<file path="src/rtl/romix_ct_if.sv">
// ROMix lane control bundle: start/BlockMix/Integerify inputs, V memory and X-register strobes out.
// Master is the lane top level, slave is the romix_ct sequencer.
interface romix_ct_if #(
  parameter int N_LOG2 = 10
);
  logic              init;
  logic              bm_valid;
  logic [N_LOG2-1:0] j_index;
  logic              load_in;
  logic              bm_init;
  logic              mem_we;
  logic              mem_re;
  logic [N_LOG2-1:0] mem_addr;
  logic              xor_v_en;
  logic              update_x;
  logic              sel_phase;
  logic              busy;
  logic              valid;

  modport master (
    output init, bm_valid, j_index,
    input  load_in, bm_init, mem_we, mem_re, mem_addr,
    input  xor_v_en, update_x, sel_phase, busy, valid
  );

  modport slave (
    input  init, bm_valid, j_index,
    output load_in, bm_init, mem_we, mem_re, mem_addr,
    output xor_v_en, update_x, sel_phase, busy, valid
  );
endinterface

</file>
<file path="src/rtl/romix_ct.sv">
// romix_ct: sequences one scrypt ROMix lane (fill V with N BlockMix rounds, then N Integerify-indexed mix rounds).
// Latency 1+N(R+2)+N(R+4) cycles to DONE; stalls only in the RUN states until bm_valid, no other backpressure.
module romix_ct #(
  parameter int N_LOG2 = 10
) (
  input logic       clk,
  input logic       reset_n,
  romix_ct_if.slave lane
);

  typedef enum logic [3:0] {
    IDLE    = 4'd0,
    LOAD    = 4'd1,
    WR_MEM  = 4'd2,
    BM1_RUN = 4'd3,
    BM1_REL = 4'd4,
    RD_ADDR = 4'd5,
    RD_WAIT = 4'd6,
    XOR_V   = 4'd7,
    BM2_RUN = 4'd8,
    BM2_REL = 4'd9,
    DONE    = 4'd10
  } state_t;

  state_t            state_q;
  state_t            state_d;
  logic [N_LOG2-1:0] i_q;
  logic [N_LOG2-1:0] i_d;
  logic              last_round;

  // N is a power of two, so round N-1 is the all-ones counter value
  assign last_round = (i_q == {N_LOG2{1'b1}});

  always_ff @(posedge clk or negedge reset_n) begin
    if (!reset_n) begin
      state_q <= IDLE;
      i_q     <= '0;
    end else begin
      state_q <= state_d;
      i_q     <= i_d;
    end
  end

  always_comb begin
    state_d = state_q;
    i_d     = i_q;
    case (state_q)
      IDLE:    if (lane.init) state_d = LOAD;
      LOAD: begin
        i_d     = '0;
        state_d = WR_MEM;
      end
      WR_MEM:  state_d = BM1_RUN;
      BM1_RUN: if (lane.bm_valid) state_d = BM1_REL;
      BM1_REL: begin
        if (last_round) begin
          i_d     = '0;
          state_d = RD_ADDR;
        end else begin
          i_d     = i_q + 1'b1;
          state_d = WR_MEM;
        end
      end
      RD_ADDR: state_d = RD_WAIT;
      RD_WAIT: state_d = XOR_V;
      XOR_V:   state_d = BM2_RUN;
      BM2_RUN: if (lane.bm_valid) state_d = BM2_REL;
      BM2_REL: begin
        if (last_round) begin
          state_d = DONE;
        end else begin
          i_d     = i_q + 1'b1;
          state_d = RD_ADDR;
        end
      end
      DONE:    if (!lane.init) state_d = IDLE;
      default: state_d = IDLE;
    endcase
  end

  // j_index only feeds the address while X is frozen (RD_ADDR/RD_WAIT)
  always_comb begin
    lane.load_in   = 1'b0;
    lane.bm_init   = 1'b0;
    lane.mem_we    = 1'b0;
    lane.mem_re    = 1'b0;
    lane.mem_addr  = i_q;
    lane.xor_v_en  = 1'b0;
    lane.update_x  = 1'b0;
    lane.sel_phase = 1'b0;
    lane.busy      = 1'b0;
    lane.valid     = 1'b0;
    case (state_q)
      LOAD: begin
        lane.load_in = 1'b1;
        lane.busy    = 1'b1;
      end
      WR_MEM: begin
        lane.mem_we = 1'b1;
        lane.busy   = 1'b1;
      end
      BM1_RUN: begin
        lane.bm_init = 1'b1;
        lane.busy    = 1'b1;
      end
      BM1_REL: begin
        lane.update_x = 1'b1;
        lane.busy     = 1'b1;
      end
      RD_ADDR: begin
        lane.mem_re    = 1'b1;
        lane.mem_addr  = lane.j_index;
        lane.sel_phase = 1'b1;
        lane.busy      = 1'b1;
      end
      RD_WAIT: begin
        lane.mem_addr  = lane.j_index;
        lane.sel_phase = 1'b1;
        lane.busy      = 1'b1;
      end
      XOR_V: begin
        lane.xor_v_en  = 1'b1;
        lane.sel_phase = 1'b1;
        lane.busy      = 1'b1;
      end
      BM2_RUN: begin
        lane.bm_init   = 1'b1;
        lane.sel_phase = 1'b1;
        lane.busy      = 1'b1;
      end
      BM2_REL: begin
        lane.update_x  = 1'b1;
        lane.sel_phase = 1'b1;
        lane.busy      = 1'b1;
      end
      DONE:    lane.valid = 1'b1;
      default: ;
    endcase
  end

endmodule
</file>
<file path="src/flat_wrapper.sv">
// flat-port wrapper written by rule: the top's interface ports become plain ports
module romix_ct_flat 
#(
  parameter int N_LOG2 = 10
)
  (clk, reset_n, lane_init, lane_bm_valid, lane_j_index, lane_load_in, lane_bm_init, lane_mem_we, lane_mem_re, lane_mem_addr, lane_xor_v_en, lane_update_x, lane_sel_phase, lane_busy, lane_valid);
  romix_ct_if #(.N_LOG2(N_LOG2)) lane_i ();
  input logic clk;
  input logic reset_n;
  input wire logic [$bits(lane_i.init)-1:0] lane_init;
  input wire logic [$bits(lane_i.bm_valid)-1:0] lane_bm_valid;
  input wire logic [$bits(lane_i.j_index)-1:0] lane_j_index;
  output wire logic [$bits(lane_i.load_in)-1:0] lane_load_in;
  output wire logic [$bits(lane_i.bm_init)-1:0] lane_bm_init;
  output wire logic [$bits(lane_i.mem_we)-1:0] lane_mem_we;
  output wire logic [$bits(lane_i.mem_re)-1:0] lane_mem_re;
  output wire logic [$bits(lane_i.mem_addr)-1:0] lane_mem_addr;
  output wire logic [$bits(lane_i.xor_v_en)-1:0] lane_xor_v_en;
  output wire logic [$bits(lane_i.update_x)-1:0] lane_update_x;
  output wire logic [$bits(lane_i.sel_phase)-1:0] lane_sel_phase;
  output wire logic [$bits(lane_i.busy)-1:0] lane_busy;
  output wire logic [$bits(lane_i.valid)-1:0] lane_valid;
  assign lane_i.init = lane_init;
  assign lane_i.bm_valid = lane_bm_valid;
  assign lane_i.j_index = lane_j_index;
  assign lane_load_in = lane_i.load_in;
  assign lane_bm_init = lane_i.bm_init;
  assign lane_mem_we = lane_i.mem_we;
  assign lane_mem_re = lane_i.mem_re;
  assign lane_mem_addr = lane_i.mem_addr;
  assign lane_xor_v_en = lane_i.xor_v_en;
  assign lane_update_x = lane_i.update_x;
  assign lane_sel_phase = lane_i.sel_phase;
  assign lane_busy = lane_i.busy;
  assign lane_valid = lane_i.valid;
  romix_ct #(.N_LOG2(N_LOG2)) u_core (.clk(clk), .reset_n(reset_n), .lane(lane_i));
endmodule
</file>
<file path="config.mk">
export PLATFORM = asap7
export DESIGN_NAME = romix_ct_flat
export DESIGN_NICKNAME = d
export VERILOG_FILES = /design/src/rtl/romix_ct_if.sv /design/src/rtl/romix_ct.sv /design/src/flat_wrapper.sv
export SDC_FILE = /design/constraint.sdc
export NUM_CORES = 1
export LEC_CHECK = 0
export CAP_MARGIN = 20
export CORE_MARGIN = 1
export CORE_UTILIZATION = 62
export CORNER = BC
export CTS_CLUSTER_DIAMETER = 40
export DETAILED_ROUTE_END_ITERATION = 8
export DONT_BUFFER_PORTS = 1
export HOLD_SLACK_MARGIN = 2.0
export PLACE_DENSITY = 0.9
export SETUP_SLACK_MARGIN = 30.0
export SLEW_MARGIN = 40
export SYNTH_ARGS = -nofsm -noshare
export SYNTH_HDL_FRONTEND = slang
export SYNTH_SLANG_ARGS = --single-unit
</file>
<file path="constraint.sdc">
# times in ps, capacitances in fF
create_clock -name clk -period 245 [get_ports clk]
set_input_delay 36.75 -clock clk [delete_from_list [all_inputs] [get_ports clk]]
set_output_delay 36.75 -clock clk [all_outputs]
set_load 1 [all_outputs]
</file>
==> results_dict.tcl <==
set metrics [dict create \
    cts-root-buf "BUFx2" \
    io_buffer_count 0 \
    finalSetupViolations 0 \
    start_kind "flip-flop" \
    rsz0062_at_grt "true" \
    drc_errors 0 \
    die_w_um 7.15 \
    wl_per_cell_um 2.04 \
    finClkSkew_ps 1.79 \
    cts_htree_levels 1 \
    arrival_ps 231 \
    startpoint "u_core.state_q[0]$_DFFE_PN0P_" \
    placed_area_um2 17.7 \
    dp_hpwl_um 263 \
    hp-class "in -> async" \
    place_inst 184 \
    drt_iter0_drc 28 \
    ys_ff_latch 14 \
    drv_cap 0 \
    pre_cts_ws_ps 26.4 \
    r2r-start "u_core.state_q[0]$_DFFE_PN0P_" \
    initial_core_util_pct 66.5 \
    fmax_ghz 4.67 \
    timing.final.crit_period_ps 214 \
    ys_types 24 \
    synth_area_um2 16.4 \
    core_um2 24.7 \
    clkTransAtPathRegs_ps 17 \
    nFillCells 114 \
    regArea_um2 5.31 \
    powerDensity_mw_per_mm2 28700 \
    wirelength_um 416 \
    vias 1526 \
    synthCells 138 \
    die-area_um2 51.1 \
    r2r_slack_ps 31 \
    fin_crit_sh_pct 87.4 \
    diodes 0 \
    outcome "completed" \
    cts_buffer_depth 2 \
    grt_pass1_vias 1309 \
    tightestPinTransition_ps 44.6 \
    timing.rr.end "u_core.i_q[4]$_DFFE_PN0P_" \
    clkLatencyLatePin_ps 30 \
    ys_seq_area_share_pct 32.3 \
    r2r.worst_path.cells 6 \
    critPathKind "reg -> reg" \
    tns_ps 0 \
    ios 33 \
    drive_gt1_share_pct 32.7 \
    vdd_drop_max_mv 9.61 \
    final_cells 204 \
    mostFrequentLayoutCell "AO21x1" \
    relSlewSlack_pct 86.1 \
    grt_pass1_wl_um 593 \
    drtPass1Iterations 2 \
    rows 18 \
    numCtsBuffers 3 \
    grt_max_degree 15 \
    overflow 0 \
    crit_fanout 6 \
    place.gp.congestion 0.505 \
    grt_usage_pct 9.13 \
    final_cell_mix "AO21x1 (20), BUFx3 (19), NOR2x1 (15), DFFASRHQNx1 (14), TIEHIx1 (14)" \
    multi_input_area_um2 10.1 \
    antenna_left 0 \
    clock-sinks 14 \
    via_per_inst 7.48 \
    maxSlewViolCount 0 \
    cts_tree "done" \
    p_leak_nw 11.2 \
    final_area_um2 19.7 \
    crit_required_ps 262 \
    cp-end-kind "flip-flop" \
    hold_viol 0 \
    setup_ws_ps 30.8 \
    syn_avg_cell_area_um2 0.119 \
    yosys_warnings 1 \
    num-nets-final 184 \
    fp.dieH_um 7.15 \
    area_growth_pct 19.9 \
    hold_slack_ps 8.75 \
]
==> worst max path at each step <==
stage / endpoint / depth (start not counted)
4_1_cts: lane_update_x / 4
3_5_place_dp: u_core.i_q[8]$_DFFE_PN0P_ / 5
2_1_floorplan: lane_mem_addr[6] / 6
6_report: u_core.i_q[4]$_DFFE_PN0P_ / 6
5_1_grt: lane_mem_addr[5] / 5
3_3_place_gp: u_core.i_q[8]$_DFFE_PN0P_ / 5
==> logic make-up (layout without fill, tap and decap cells) <==
family / after synthesis / count (layout) / share of synthesized area [%]
simple gates: 56 / 56 / 30.8
compound gates: 44 / 47 / 27.4
flops: 14 / 14 / 32.3
buf+inv: 23 / 37 / 9.24
other cells: 1 / 14 / 0.266
==> area by class of cell <==
type	count	area share, %
Multi-Input combinational cell	103	51.4
Sequential cell	14	27.0
Timing Repair Buffer	20	8.81
Tap cell	36	5.33
Inverter	14	3.26
Tie cell	14	3.11
Clock buffer	3	1.11
==> registers in the layout (all words and copies together) (netlist names) <==
signal / count
u_core.state_q: 4
u_core.i_q: 10
==> report_power, final <==
part	leakage, nW	switching, mW	internal (mW)
Sequential	1.46	0.0250	0.0892
Combinational	9.62	0.204	0.204
Clock	0.130	0.0257	0.0166
==> synthesized netlist by cell type, drive strengths merged <==
cell / number / area [µm²]
AND2: 7 / 0.612
AND3: 12 / 1.05
AO21: 20 / 1.75
AO22: 1 / 0.131
AO32: 1 / 0.117
AOI21: 3 / 0.350
BUF: 9 / 0.904
DFFASRHQN: 14 / 5.31
INV: 14 / 0.612
NAND2: 7 / 0.612
NOR2: 16 / 1.46
OA21: 7 / 0.714
OA211: 5 / 0.583
OA33: 1 / 0.146
OAI21: 6 / 0.700
OR2: 3 / 0.262
OR3: 7 / 0.612
OR4: 2 / 0.204
OR5: 2 / 0.248
TIEHI: 1 / 0.0437
==> per-layer routing <==
metal	part of all wire, %	track usage, %	wire length [µm]	vias to the layer above
M1	-	-	-	527
M2	29	19.8	122	790
M3	49	18.6	205	181
M4	15	3.06	63	28
M5	5.8	3.13	24	0
M6	0	0	0	0
M7	0	0	0	-
==> through the flow <==
| step | utilization (%) | power (mW) |
|---|---|---|
| 2_1_floorplan | - | 0.417 |
| 5_1_grt | 79.8 | 0.581 |
| 4_1_cts | 77.3 | 0.526 |
| 3_3_place_gp | 71.6 | 0.422 |
| 3_5_place_dp | 71.6 | 0.428 |
| 6_report | 79.8 | 0.565 |
==> critical path, stage by stage (launching register included) <==
cell and delay, ps:
DFFASRHQNx1 53, BUFx3 20, NAND2x1 13, OR3x2 33
OA211x2 40, OR3x1 28, AOI21x1 10
==> timing repair <==
item	CTS	global route
cloned	3	0
pin swaps	1	5
endpoints found under the hold margin	14	0
setup endpoints to repair	16	14
setup buffers	9	4
gates resized for setup	1	6
hold buffers	1	0
Note: power is estimated with default switching activity, not from simulation.
